$ cat src/rtl/sigmoid_unit_if.sv
// sigmoid_unit_if
// Bundles the two streaming handshakes of the sigmoid stage.
//   in_valid/in_ready/in_x          : Q8.8 signed pre-activation stream into the unit
//   out_valid/out_ready/out_y/out_sat: Q0.8 activation stream out of the unit
// Handshake rule for both streams: a transfer happens on a rising clk edge
// where valid and ready are both high; a producer holding valid high keeps its
// data unchanged until that transfer, and ready may depend combinationally on
// the consumer side but never on the same stream's valid.
// master = the neighbour driving samples in and taking results out;
// slave  = the sigmoid unit itself.
interface sigmoid_unit_if;
   logic        in_valid;
   logic        in_ready;
   logic [15:0] in_x;
   logic        out_valid;
   logic        out_ready;
   logic [7:0]  out_y;
   logic        out_sat;

   modport master (
      output in_valid, in_x, out_ready,
      input  in_ready, out_valid, out_y, out_sat
   );

   modport slave (
      input  in_valid, in_x, out_ready,
      output in_ready, out_valid, out_y, out_sat
   );
endinterface

$ cat src/rtl/sigmoid_unit.sv
// sigmoid_unit
// Full-range sigmoid built on the half-range LUT rom (x >= 0, 0.1 grid, 0..6.0).
// Three pipeline stages with full backpressure, one sample per cycle:
//   S1 quantizes |x| to the LUT grid index k (0..60) and flags |x| >= 6.0,
//   S2 turns k into the rom address round(k*25.6),
//   S3 reads the rom and mirrors the result for negative inputs (1 - sigma).
// Ports:
//   clk  - system clock, rising edge
//   rst  - asynchronous, active-high reset; empties the pipe
//   bus  - sigmoid_unit_if.slave: in_valid/in_ready/in_x, out_valid/out_ready/out_y/out_sat
module sigmoid_unit (
   input  logic           clk,
   input  logic           rst,
   sigmoid_unit_if.slave  bus
);

   // Stage valid bits and advance terms: a stage moves when it is empty or
   // the stage after it moves, so a full pipe can accept and emit on one edge.
   logic v1, v2, v3;
   logic adv1, adv2, adv3;

   assign adv3 = !v3 || bus.out_ready;
   assign adv2 = !v2 || adv3;
   assign adv1 = !v1 || adv2;

   // S1 quantize (combinational part)
   logic [16:0] mag;
   logic [20:0] mag10;
   logic [12:0] kraw;
   logic [5:0]  k_n;
   logic        sat_n;

   // 17 bits so that 0x8000 yields 32768 without wrapping.
   assign mag   = bus.in_x[15] ? (17'h10000 - {1'b0, bus.in_x}) : {1'b0, bus.in_x};
   assign mag10 = ({4'b0, mag} << 3) + ({4'b0, mag} << 1);
   // +128 before the shift rounds to the nearest grid index, ties upward.
   assign kraw  = 13'((mag10 + 21'd128) >> 8);
   assign k_n   = (kraw > 13'd60) ? 6'd60 : kraw[5:0];
   assign sat_n = (mag >= 17'h00600);

   logic       s1_sign, s1_sat;
   logic [5:0] s1_k;

   // S2 address: k*6554/256 rounded equals round(k*25.6) for all k in 0..60,
   // so only the rom's own case addresses are ever produced.
   logic [18:0] kx;
   logic [18:0] prod;
   logic [15:0] addr_n;

   assign kx     = {13'b0, s1_k};
   assign prod   = (kx << 12) + (kx << 11) + (kx << 8) + (kx << 7)
                 + (kx << 4) + (kx << 3) + (kx << 1);
   assign addr_n = 16'((prod + 19'd128) >> 8);

   logic        s2_sign, s2_sat;
   logic [15:0] s2_addr;

   // S3 lookup and symmetry
   logic [15:0] rom_data;
   logic [7:0]  unused_rom_hi;
   logic [7:0]  d;
   logic [7:0]  y_n;

   rom u_rom (
      .addr (s2_addr),
      .data (rom_data)
   );

   assign unused_rom_hi = rom_data[15:8];
   assign d             = rom_data[7:0];
   // sigma(-x) = 1 - sigma(x); d is never below 0x80 so this stays in 0x01..0x80.
   assign y_n           = s2_sign ? 8'(9'd256 - {1'b0, d}) : d;

   logic [7:0] y_q;
   logic       sat_q;

   always_ff @(posedge clk or posedge rst) begin
      if (rst) begin
         v1      <= 1'b0;
         s1_sign <= 1'b0;
         s1_k    <= '0;
         s1_sat  <= 1'b0;
         v2      <= 1'b0;
         s2_sign <= 1'b0;
         s2_addr <= '0;
         s2_sat  <= 1'b0;
         v3      <= 1'b0;
         y_q     <= '0;
         sat_q   <= 1'b0;
      end else begin
         if (adv1) begin
            v1 <= bus.in_valid;
            if (bus.in_valid) begin
               s1_sign <= bus.in_x[15];
               s1_k    <= k_n;
               s1_sat  <= sat_n;
            end
         end
         if (adv2) begin
            v2 <= v1;
            if (v1) begin
               s2_sign <= s1_sign;
               s2_addr <= addr_n;
               s2_sat  <= s1_sat;
            end
         end
         if (adv3) begin
            v3 <= v2;
            if (v2) begin
               y_q   <= y_n;
               sat_q <= s2_sat;
            end
         end
      end
   end

   assign bus.in_ready  = adv1;
   assign bus.out_valid = v3;
   assign bus.out_y     = y_q;
   assign bus.out_sat   = sat_q;

endmodule

// rom
// Half-range sigmoid table: address is x in Q8.8 on the 0.1 grid
// (round(k*25.6), k = 0..60), data[7:0] = round(256*sigma(x)) capped at 0xFF.
//   addr - 16-bit grid address
//   data - 16-bit word; upper byte reserved (zero)
module rom (
   input  logic [15:0] addr,
   output logic [15:0] data
);
   always_comb begin
      data = 16'h0000;
      case (addr)
         16'd0:    data = 16'h0080;
         16'd26:   data = 16'h0086;
         16'd51:   data = 16'h008D;
         16'd77:   data = 16'h0093;
         16'd102:  data = 16'h0099;
         16'd128:  data = 16'h009F;
         16'd154:  data = 16'h00A5;
         16'd179:  data = 16'h00AB;
         16'd205:  data = 16'h00B1;
         16'd230:  data = 16'h00B6;
         16'd256:  data = 16'h00BB;
         16'd282:  data = 16'h00C0;
         16'd307:  data = 16'h00C5;
         16'd333:  data = 16'h00C9;
         16'd358:  data = 16'h00CD;
         16'd384:  data = 16'h00D1;
         16'd410:  data = 16'h00D5;
         16'd435:  data = 16'h00D8;
         16'd461:  data = 16'h00DC;
         16'd486:  data = 16'h00DF;
         16'd512:  data = 16'h00E1;
         16'd538:  data = 16'h00E4;
         16'd563:  data = 16'h00E6;
         16'd589:  data = 16'h00E9;
         16'd614:  data = 16'h00EB;
         16'd640:  data = 16'h00ED;
         16'd666:  data = 16'h00EE;
         16'd691:  data = 16'h00F0;
         16'd717:  data = 16'h00F1;
         16'd742:  data = 16'h00F3;
         16'd768:  data = 16'h00F4;
         16'd794:  data = 16'h00F5;
         16'd819:  data = 16'h00F6;
         16'd845:  data = 16'h00F7;
         16'd870:  data = 16'h00F8;
         16'd896:  data = 16'h00F8;
         16'd922:  data = 16'h00F9;
         16'd947:  data = 16'h00FA;
         16'd973:  data = 16'h00FA;
         16'd998:  data = 16'h00FB;
         16'd1024: data = 16'h00FB;
         16'd1050: data = 16'h00FC;
         16'd1075: data = 16'h00FC;
         16'd1101: data = 16'h00FD;
         16'd1126: data = 16'h00FD;
         16'd1152: data = 16'h00FD;
         16'd1178: data = 16'h00FD;
         16'd1203: data = 16'h00FE;
         16'd1229: data = 16'h00FE;
         16'd1254: data = 16'h00FE;
         16'd1280: data = 16'h00FE;
         16'd1306: data = 16'h00FE;
         16'd1331: data = 16'h00FF;
         16'd1357: data = 16'h00FF;
         16'd1382: data = 16'h00FF;
         16'd1408: data = 16'h00FF;
         16'd1434: data = 16'h00FF;
         16'd1459: data = 16'h00FF;
         16'd1485: data = 16'h00FF;
         16'd1510: data = 16'h00FF;
         16'd1536: data = 16'h00FF;
         default:  data = 16'h0000;
      endcase
   end
endmodule
$ cat src/flat_wrapper.sv
// flat-port wrapper written by rule: the top's interface ports become plain ports
module sigmoid_unit_flat 
  (clk, rst, bus_in_valid, bus_in_x, bus_out_ready, bus_in_ready, bus_out_valid, bus_out_y, bus_out_sat);
  sigmoid_unit_if bus_i ();
  input  logic clk;
  input  logic rst;
  input wire logic [$bits(bus_i.in_valid)-1:0] bus_in_valid;
  input wire logic [$bits(bus_i.in_x)-1:0] bus_in_x;
  input wire logic [$bits(bus_i.out_ready)-1:0] bus_out_ready;
  output wire logic [$bits(bus_i.in_ready)-1:0] bus_in_ready;
  output wire logic [$bits(bus_i.out_valid)-1:0] bus_out_valid;
  output wire logic [$bits(bus_i.out_y)-1:0] bus_out_y;
  output wire logic [$bits(bus_i.out_sat)-1:0] bus_out_sat;
  assign bus_i.in_valid = bus_in_valid;
  assign bus_i.in_x = bus_in_x;
  assign bus_i.out_ready = bus_out_ready;
  assign bus_in_ready = bus_i.in_ready;
  assign bus_out_valid = bus_i.out_valid;
  assign bus_out_y = bus_i.out_y;
  assign bus_out_sat = bus_i.out_sat;
  sigmoid_unit u_core (.clk(clk), .rst(rst), .bus(bus_i));
endmodule
$ cat config.mk
export PLATFORM = ihp-sg13g2
export DESIGN_NAME = sigmoid_unit_flat
export DESIGN_NICKNAME = d
export VERILOG_FILES = /design/src/rtl/sigmoid_unit_if.sv /design/src/rtl/sigmoid_unit.sv /design/src/flat_wrapper.sv
export SDC_FILE = /design/constraint.sdc
export NUM_CORES = 1
export LEC_CHECK = 0
export BUFFER_PORTS_ARGS = -buffer_cell sg13g2_buf_2
export CAP_MARGIN = 0
export CORE_MARGIN = 20
export CORE_UTILIZATION = 61
export DETAILED_ROUTE_END_ITERATION = 7
export PLACE_DENSITY_LB_ADDON = 0.25
export SLEW_MARGIN = 20
export SYNTH_ARGS = -nofsm -noshare
export SYNTH_HDL_FRONTEND = slang
export SYNTH_HIERARCHICAL = 1
export SYNTH_SLANG_ARGS = --single-unit
$ cat constraint.sdc
create_clock -name clk -period 3.4 [get_ports clk]
set_input_delay 0.34 -clock clk [delete_from_list [all_inputs] [get_ports clk]]
set_output_delay 0.34 -clock clk [all_outputs]
set_load 0.05 [all_outputs]
=== After elaboration in Yosys (flattened, before gate mapping) ===
Cells that the tools add are included.
Widths: inputs -> output; s select.

* Register bits after elaboration: 33
* Bits of input ports: 20
* Output and inout bits: 11

* Add/sub/neg operators: 11
* $lt $le $gt $ge: 2
* Equal/unequal tests: 60
* Multiplexer cells: 4
* Reductions and logical operators: 17

{| class="wikitable"
|+ Operators by type and width
! cell !! number
|-
| $pmux 8 s42 || 1
|-
| $eq 11x11->1 const B || 21
|-
| $eq 11x10->1 const B || 20
|-
| $eq 11x9->1 const B || 10
|-
| $eq 11x8->1 const B || 5
|-
| $eq 11x7->1 const B || 2
|-
| $add 20x18->21 || 1
|-
| $add 21x8->21 const B || 1
|-
| $add 18x17->19 || 1
|-
| $add 19x10->19 || 1
|-
| $add 19x13->19 || 1
|-
| $add 19x14->19 || 1
|-
| $add 19x7->19 || 1
|-
| $add 19x8->19 const B || 1
|-
| $add 19x9->19 || 1
|-
| $ge 17x11->1 const B || 1
|-
| $mux 17 || 1
|-
| $sub 17x16->17 const A || 1
|-
| $logic_not 16->1 || 1
|-
| $gt 13x6->1 const B || 1
|-
| $eq 11x5->1 const B || 1
|-
| $eq 11x6->1 const B || 1
|-
| $reduce_or 9->1 || 1
|-
| $mux 8 || 1
|-
| other kinds (8) || 17
|}

=== Logic depth before layout (Yosys ltp) ===
Gate-level depths: netlist (run 1).

* Word-level depth: 7
* Gate-level depth with buffers: 15

=== Hierarchy ===
The synthesis (run 1) kept the hierarchy.

{| class="wikitable"
|+ Modules (own cells, without submodules)
! module !! instances !! cells each !! area an instance (um^2)
|-
| sigmoid_unit || 1 || 556 || 6761.6
|-
| rom || 1 || 168 || 1605.6
|}

=== Least setup slack after synthesis (run 1) ===
No wires, ideal clock.

* Path kind: input-to-reg
* Start point: in bus_in_x[0]
* End point: reg u_core.s1_k[1]
* Library setup time: 138 ps
* Arrival: 1991 ps
* Data required time: 3262 ps
* Setup slack: 1270 ps
* Cell stages on the path: 14
* Cell sequence: buf_8 or4_1 buf_4 buf_16 nor4_1 o21ai_1 and2_1 buf_4 a221oi_1 a221oi_1 or4_2 xnor2_1 o21ai_1 a221oi_1

* Cells in the longest elaborated chain, start to end: 6

{| class="wikitable"
|+ Ends and longest elaborated chain
! item !! line !! source
|-
| start, declared || flat_wrapper.sv:8 || <nowiki>input wire logic [$bits(bus_i.in_x)-1:0] bus_in_x;</nowiki>
|-
| $sub 17x16->17 || sigmoid_unit.sv:34 || <nowiki>assign mag = bus.in_x[15] ? (17'h10000 - {1'b0, bus.in_x}) : {1'b0, bus.in_x};</nowiki>
|-
| $mux 17 * || sigmoid_unit.sv:34 ||
|-
| $add 20x18->21 * || sigmoid_unit.sv:35 || <nowiki>assign mag10 = ({4'b0, mag} << 3) + ({4'b0, mag} << 1);</nowiki>
|-
| $add 21x8->21 * || sigmoid_unit.sv:37 || <nowiki>assign kraw = 13'((mag10 + 21'd128) >> 8);</nowiki>
|-
| $gt 13x6->1 || sigmoid_unit.sv:38 || <nowiki>assign k_n = (kraw > 13'd60) ? 6'd60 : kraw[5:0];</nowiki>
|-
| $mux 6 * || sigmoid_unit.sv:38 ||
|-
| end signal, assigned || sigmoid_unit.sv:95 || <nowiki>s1_k <= k_n;</nowiki>
|-
| end, declared || sigmoid_unit.sv:42 || <nowiki>logic [5:0] s1_k;</nowiki>
|}

Every way passes the cells marked *; elsewhere a longest branch is shown, timed or not.
A chain may end at the register's enable or synchronous reset.

=== Worst setup path after layout (run 1) ===
* Start point: in bus_in_x[3]
* End point: reg u_core.s1_k[1]

The elaborated chain is that of the path after synthesis.

==> results.yml, run 1 <==
run_status:
  status: "finished clean"
place:
  place.port_buffers: 30
  gp_congestion: 0.535
  dp.cells: 745
  hpwl_mm: 14.1
  place_area_sq_mm: 0.00842
min_path:
  worstHoldPathCells: 2
  min_path_type: "reg -> reg"
drt:
  routedWlPerCell_um: 23.1
  firstDrtPassIters: 4
  drcViolationCount: 0
  ant_nets: 0
  drt_iter0_markers: 529
  routed_wl_mm: 17.4
  viasPerCell: 7.16
  vias: 5398
clock_tree:
  cts_resized: 0
  clkTransAtPathRegs_ns: 0.04
  htreeDepth: 3
  cts_tree: "done"
  clk_latency_ns: 0.22
  clkSinkCount: 32
  post-cts-setup-buffers: 0
  clockBufferDepth: 2
  cts_hold_buffers: 0
  root_buffer: "buf_4"
  cts_made_buffers: 9
worst_setup_path:
  critPathRequiredTime_ns: 3.48
  worst_setup_path_end_kind: "flip-flop"
  critical_path.cell_chain: "buf_2 > buf_1 > nor4_2 > buf_1 > a21o_1 > nand4_1 > o21ai_1 > a221oi_1 > a221oi_1 > or4_2 > xnor2_1 > o21ai_1 > a221oi_1"
  critical_path_class: "in -> reg"
  crit_path_max_incr_delay_ns: 0.40
  worst-path-buf-inv: 3
  cp.depth: 13
  critical_path.max_fanout: 8
  cp.arrival_ns: 2.61
  cp_top_family: "compound AO/OA/AOI/OAI gates"
  path_common_cell: "a221oi_1"
  r2r_cells: 14
  worst_setup_path_start_kind: "input pin"
  critical-path-slowest-cell: "nand4_1"
floorplanning:
  die_h_um: 157
  tap_cells: 0
  die-area_sq_mm: 0.0245
  num_rows: 30
  core_sq_mm: 0.0132
  start_util_pct: 63.0
  io_pins: 31
  die_x_um: 157
synthesis:
  synthCells: 715
  yosysWarnings: 5
  syn-cell-area_sq_mm: 0.00830
  syn_area_per_cell_sq_um: 11.6
timing:
  hold_ws_ns: 0.286
  post-route-period-util_pct: 74.5
  finalSetupViolCount: 0
  hold_viol_final: 0
  worst_pin_slew_ns: 0.464
  tns_ns: 0
  period_needed_ns: 2.53
  max_freq_ghz: 0.395
  slew_headroom_pct: 81.5
  rsz0062_at_grt: "false"
  final_max_slew_viol_count: 0
  skew_ns: 0.00305
  drv_fanout: 0
global_routing:
  antenna_found_initial: 0
  first_global_vias: 4976
  grt_first_pass_wirelength_mm: 28.8
  track_usage_pct: 9.73
  grt_remaining_overflow: 0
  grt_max_degree: 9
final_layout:
  drive_gt1_share_pct: 8.49
  nets: 776
  final_area_sq_mm: 0.00855
  syn2layout_area_growth_pct: 2.93
  finalNonFillerCells: 754
  post-route-util_pct: 64.9
  antennaDiodeCount: 0
power:
  p_per_area_mw_per_mm2: 133
  p_leak_nw: 323
  ir_drop_uv: 4490
job:
  drv_cap: 0
## area by class of cell
class	count	area, sq um
clock buffer	9	131
fill	739	4630
inverter	26	142
multi-input combinational	595	5980
sequential	32	1570
tie	5	36.3
timing repair buffer	87	686
## state kept, by name, indices dropped and copies added, names as in the netlist
register	count
u_core/s2_sign	1
u_core/s1_k	6
u_core/s1_sat	1
u_core/bus.out_y	8
u_core/s2_sat	1
u_core/s1_sign	1
u_core/s2_addr	10
u_core/bus.out_valid	1
u_core/v1	1
u_core/v2	1
u_core/bus.out_sat	1
## path summary, 6_finish.rpt
path	slack, ns	startpoint	endpoint
min in group asynchronous	0.41	rst	u_core/s1_k[0]
max in group asynchronous	2.47	rst	u_core/bus.out_y[3]
setup / recovery	0.87	bus_in_x[3]	u_core/s1_k[1]
hold reg to reg	0.29	u_core/s2_addr[9]	u_core/s2_addr[9]
hold / removal	0.29	u_core/s2_addr[9]	u_core/s2_addr[9]
setup reg to reg	1.03	u_core/s2_addr[0]	u_core/bus.out_y[7]
## per-layer routing
metal   GRT usage (%)  vias up  routed length (um)
Metal1              -     2651                   -
Metal2           26.9     2400                8990
Metal3           12.9      335                6660
Metal4          0.984       12                1730
Metal5              0        -                  42
## tightest hold or removal path: cells and delay by family, from the launching register on
family             cells  cell delay, ns
AOI/OAI and AO/OA      1            0.04
DFF                    1            0.18
and+or+nand+nor        1            0.03
## metrics by stage
stage               setup slack [ns]  total power [mW]
finish                         0.868              1.14
global route                   0.666              1.20
CTS                            0.928              1.14
global placement               0.818             0.942
detailed placement             0.698             0.956
floorplan                       1.27             0.883
## power breakdown
group          switching [mW]  total (mW)  internal, mW
sequential             0.0245       0.570         0.545
combinational           0.244       0.388         0.144
clock                  0.0839       0.181        0.0965
total                   0.352        1.14         0.786
## layout by cell type, fill, tap and decap left out, types with 2 or more instances in the layout
cell,count
buf_4,9
a21o_1,17
nor4_2,4
a21oi_1,50
o21ai_1,98
xor2_1,10
nor3_1,28
nor2_2,5
and2_1,10
nand2_2,2
xnor2_1,20
nor2b_1,17
nor2_1,59
nand4_1,11
or2_2,2
or2_1,17
a221oi_1,26
and3_1,4
nor3_2,5
nor4_1,15
tielo,5
buf_1,57
a22oi_1,21
nand2b_1,27
nand2_1,75
mux2_1,12
or3_1,11
buf_2,30
dfrbpq_1,32
and4_1,2
inv_1,26
a21oi_2,4
nand3_1,27
or4_1,7
nand3b_1,6
Power figures use the tool's default switching activity.
==> run 2: changes to the inputs <==
Settings changed: CORE_UTILIZATION 61 to 58.
Clock period 3.4 ns to 2.3 ns, I/O delays scaled along.
==> run 2 against run 1 <==
  * Clock power up 50%
  * Die area up 3.8%
  * Register-to-register slack worse by 0.95 ns
  * Combinational power up 50%
  * Global-route usage down 0.44 points
  * Core utilization about the same
  * Cell count up 3.4%
  * Count of clock-buffer cells in the layout unchanged
  * Wire length up 4.6%
  * Critical path type is now reg -> reg
==> results.yml, run 2 (same netlist as run 1, synthesis figures left out) <==
final_layout:
  post-route-util_pct: 64.9
  finalNonFillerCells: 780
  syn2layout_area_growth_pct: 5.44
  final_cell_mix: "o21ai_1 (98), buf_1 (81), nand2_1 (75), nor2_1 (59), a21oi_1 (50)"
  antennaDiodeCount: 0
  top_register: "u_core/s2_addr"
  largest_register_ffs: 10
  final_common_cell: "o21ai_1"
  drive_gt1_share_pct: 8.85
  nets: 802
min_path:
  hold_path_startpoint: "bus_in_valid"
  whs_endpoint: "u_core/v1"
  min_path_type: "in -> reg"
  worstHoldPathCells: 2
power:
  ir_drop_uv: 3320
  p_leak_nw: 326
  p_per_area_mw_per_mm2: 195
  power_mw: 1.70
drt:
  wl_metal2_mm: 9.04
  drt_iter0_markers: 484
  route.metal4.wl_mm: 1.74
  firstDrtPassIters: 5
  routedWlPerCell_um: 23.4
  viasPerCell: 7.16
  drcViolationCount: 0
  ant_nets: 0
  wl_metal3_mm: 7.41
  vias: 5585
  routed_wl_mm: 18.2
worst_setup_path:
  r2r-start: "u_core/s2_addr[0]"
  r2r_cells: 13
  ff2ff_setup_slack_ns: 0.08
  cp.arrival_ns: 2.31
  worst_setup_path_start_kind: "flip-flop"
  r2r-end: "u_core/bus.out_y[7]"
  critical_path_class: "reg -> reg"
  critPathRequiredTime_ns: 2.39
  worst_setup_path_end_kind: "flip-flop"
  critical_path.max_fanout: 8
timing:
  skew_ns: 0.00252
  max_freq_ghz: 0.451
  hold_ws_ns: 0.234
  period_needed_ns: 2.22
  finalSetupViolCount: 0
  post-route-period-util_pct: 96.4
  worst_pin_slew_ns: 0.362
  slew_headroom_pct: 85.6
  drv_fanout: 0
  hold_viol_final: 0
  final_max_slew_viol_count: 0
  tns_ns: 0
floorplanning:
  die-area_sq_mm: 0.0255
  start_util_pct: 61.5
  num_rows: 30
  tap_cells: 0
  die_h_um: 160
  core_sq_mm: 0.0135
  die_x_um: 160
  io_pins: 31
clock_tree:
  clockBufferDepth: 2
  clkSinkCount: 32
  clkTransAtPathRegs_ns: 0.04
  htreeDepth: 3
  clk_latency_ns: 0.21
  cts_made_buffers: 9
  root_buffer: "buf_4"
  cts_tree: "done"
global_routing:
  first_global_vias: 5009
  grt_remaining_overflow: 0
  track_usage_pct: 9.30
  grt_first_pass_wirelength_mm: 29.2
  grt_max_degree: 9
  antenna_found_initial: 0
run_status:
  status: "finished clean"
place:
  dp.cells: 759
  gp_congestion: 0.572
  hpwl_mm: 14.7
  place.port_buffers: 30
job:
  drv_cap: 0
## run 2: changes by cell type in the layout (fill, tap and decap cells not counted), sizes merged
| cell | previous run | this run |
|---|---|---|
| buf | 96 | 122 |
## run 2: area by class of cell
class | count | area (sq um)
inverters | 26 | 142
repair buffers | 113 | 878
multi-input cells | 595 | 6000
fillers | 778 | 4740
clock buffers | 9 | 131
tie cells | 5 | 36.3
flip-flops and latches | 32 | 1570
## run 2: worst max-delay path by stage
stage                            startpoint             endpoint  slack, ns
final                     u_core/s2_addr[0]  u_core/bus.out_y[7]       0.08
after global routing      u_core/s2_addr[3]  u_core/bus.out_y[7]    -0.0003
after CTS                 u_core/s2_addr[1]  u_core/bus.out_y[7]       0.04
after detailed placement        bus_in_x[4]       u_core/s1_k[0]      -0.02
after global placement         bus_in_x[15]       u_core/s1_k[0]       0.09
after floorplan                 bus_in_x[0]       u_core/s1_k[1]       0.28
## run 2: critical path, stage by stage, from the launching register on
cell	delay (ns)
dfrbpq_1	0.24
nor2b_1	0.10
a22oi_1	0.20
o21ai_1	0.15
buf_1	0.12
o21ai_1	0.17
and2_1	0.15
and2_1	0.12
nand4_1	0.19
o21ai_1	0.19
nand2b_1	0.12
o21ai_1	0.13
xor2_1	0.14
o21ai_1	0.08
## run 2: layer usage
metal	GRT usage (%)	vias up	part of all wire, %
Metal1	-	2695	-
Metal2	24.6	2518	50
Metal3	13.3	359	41
Metal4	0.674	13	9.6
Metal5	0	-	0.18
## run 2: what timing repair did
item / in CTS / in global routing
gates resized for setup: 0 / 3
setup buffers: 0 / 12
endpoints found under the hold margin: 0 / 0
setup endpoints to repair: 0 / 3
hold buffers: 0 / 0
## run 2: per-stage QoR
step	setup slack, ns	area (sq um)
after floorplan	0.280	8330
after global placement	0.0859	8520
after detailed placement	-0.0231	8520
after CTS	0.0380	8650
after global routing	-0.000272	8750
final	0.0824	8750
## run 2: where the power goes
part	internal, mW	switching [mW]
clock network	0.143	0.128
registers	0.806	0.0445
logic	0.223	0.359
==> run 3: changes to the inputs <==
Settings changed: REMOVE_ABC_BUFFERS set to 1.
==> run 3 against run 2 <==
  * Hold slack got worse by 0.041 ns
  * Cell count unchanged
  * Via count down 0.91%
  * Clock power down 4%
  * Clock skew grew 0.0017 ns
  * Global-route usage is 0.20 points lower
  * Sequential share of layout area hardly changed
  * Largest cell class unchanged
==> results.yml, run 3 (same netlist as run 1, synthesis figures left out) <==
drt:
  firstDrtPassIters: 5
  drt_iter0_markers: 493
  wl_metal2_mm: 9.07
  drcViolationCount: 0
  vias: 5534
  route.metal4.wl_mm: 1.77
  ant_nets: 0
  routedWlPerCell_um: 22.7
  wl_metal3_mm: 6.85
  viasPerCell: 7.09
  routed_wl_mm: 17.7
worst_setup_path:
  crit_path_max_incr_delay_ns: 0.24
  cp.arrival_ns: 2.28
  path_common_cell: "o21ai_1"
  ff2ff_setup_slack_ns: 0.11
  r2r_cells: 14
  worst_setup_path_start_kind: "flip-flop"
  r2r-end: "u_core/bus.out_y[7]"
  critical_path.cell_chain: "nor2b_1 > a22oi_1 > o21ai_1 > buf_1 > buf_1 > o21ai_1 > and2_1 > and2_1 > nand4_1 > o21ai_1 > nand2b_1 > o21ai_1 > xor2_1 > o21ai_1"
  r2r-start: "u_core/s2_addr[0]"
  critPathRequiredTime_ns: 2.39
  critical-path-slowest-cell: "dfrbpq_1"
  critPathLaunch: "u_core/s2_addr[0]"
  critical_path.max_fanout: 8
  critical_path_class: "reg -> reg"
  worst_setup_path_end_kind: "flip-flop"
final_layout:
  antennaDiodeCount: 0
  final_area_sq_mm: 0.00875
  top_register: "u_core/s2_addr"
  largest_register_ffs: 10
  nFillCells: 758
  post-route-util_pct: 64.8
  final_cell_mix: "o21ai_1 (98), buf_1 (80), nand2_1 (75), nor2_1 (59), a21oi_1 (50)"
  final_common_cell: "o21ai_1"
  nets: 802
  syn2layout_area_growth_pct: 5.35
  drive_gt1_share_pct: 8.72
min_path:
  worstHoldPathCells: 2
  min_path_type: "in -> reg"
  whs_endpoint: "u_core/v1"
  hold_path_startpoint: "bus_in_valid"
floorplanning:
  start_util_pct: 61.5
  die_x_um: 160
  num_rows: 30
  die-area_sq_mm: 0.0255
  core_sq_mm: 0.0135
  tap_cells: 0
  die_h_um: 160
  io_pins: 31
timing:
  fin_ws_ns: 0.112
  finalSetupViolCount: 0
  post-route-period-util_pct: 95.1
  worst_pin_slew_ns: 0.433
  tns_ns: 0
  max_freq_ghz: 0.457
  skew_ns: 0.00420
  slew_headroom_pct: 82.7
  hold_viol_final: 0
  final_max_slew_viol_count: 0
  period_needed_ns: 2.19
  drv_fanout: 0
clock_tree:
  htreeDepth: 3
  clkTransAtPathRegs_ns: 0.03
  cts_tree: "done"
  cts_made_buffers: 9
  clkSinkCount: 32
  clk_latency_ns: 0.22
  clockBufferDepth: 2
  root_buffer: "buf_4"
global_routing:
  first_global_vias: 4976
  track_usage_pct: 9.10
  antenna_found_initial: 0
  grt_max_degree: 9
  grt_first_pass_wirelength_mm: 28.9
  grt_remaining_overflow: 0
place:
  place_area_sq_mm: 0.00856
  gp_congestion: 0.571
  dp_slack_ns: 0.0131
  hpwl_mm: 14.4
  place.port_buffers: 30
power:
  power_mw: 1.68
  p_per_area_mw_per_mm2: 193
  ir_drop_uv: 6180
  p_leak_nw: 329
job:
  drv_cap: 0
run_status:
  status: "finished clean"
[run 3: cell count changes in the layout (fill, tap and decap cells not counted)]
cell,previous run,this run
dfrbpq_1,31,32
dfrbpq_2,1,0
buf_2,32,33
buf_1,81,80
nor3_1,26,27
nor3_2,7,6
[run 3: stage by stage]
| stage | hold WS (ns) | cells |
|---|---|---|
| 6_report | 0.192 | 780 |
| 5_1_grt | 0.183 | 780 |
| 4_1_cts | 0.185 | 773 |
| 3_5_place_dp | 0.275 | 764 |
| 3_3_place_gp | 0.272 | 764 |
| 2_1_floorplan | 0.262 | 658 |
[run 3: metal layers]
metal / GRT usage [%] / share of wire (%)
Metal5: 0 / 0.15
Metal4: 0.798 / 10
Metal3: 12.1 / 39
Metal2: 25.2 / 51
[run 3: area by class of cell]
| cell class | instances | area, sq um | share of cell area [%] |
|---|---|---|---|
| clock buffer | 9 | 131 | 1.49 |
| inverter | 26 | 142 | 1.62 |
| multi-input combinational | 595 | 5990 | 68.5 |
| sequential | 32 | 1570 | 17.9 |
| tie | 5 | 36.3 | 0.415 |
| timing repair buffer | 113 | 880 | 10.1 |
[run 3: repair_timing]
item                                    in CTS  in global routing
endpoints found under the hold margin        0                  0
endpoints found under the setup margin       0                  2
hold buffers                                 0                  0
resized for setup                            0                  1
setup buffers                                0                  7
[run 3: how the worst max path moves through the flow]
stage	to
after global placement	u_core/s1_k[0]
after CTS	u_core/bus.out_y[7]
after global routing	u_core/bus.out_y[7]
final	u_core/bus.out_y[7]
after floorplan	u_core/s1_k[1]
after detailed placement	u_core/s1_k[0]
[run 3: where the power goes]
part           total (mW)  internal (mW)  switching, mW
clock               0.259          0.142          0.116
combinational       0.581          0.220          0.361
sequential          0.844          0.806         0.0381
total                1.68           1.17          0.515
[run 3: critical path, delay by kind of cell (launching register included)]
kind,cells,cell delay (ns)
and+or+nand+nor,5,0.62
buffers and inverters,2,0.19
AOI/OAI and AO/OA,6,0.88
DFF,1,0.24
xor gates and xnor gates,1,0.13
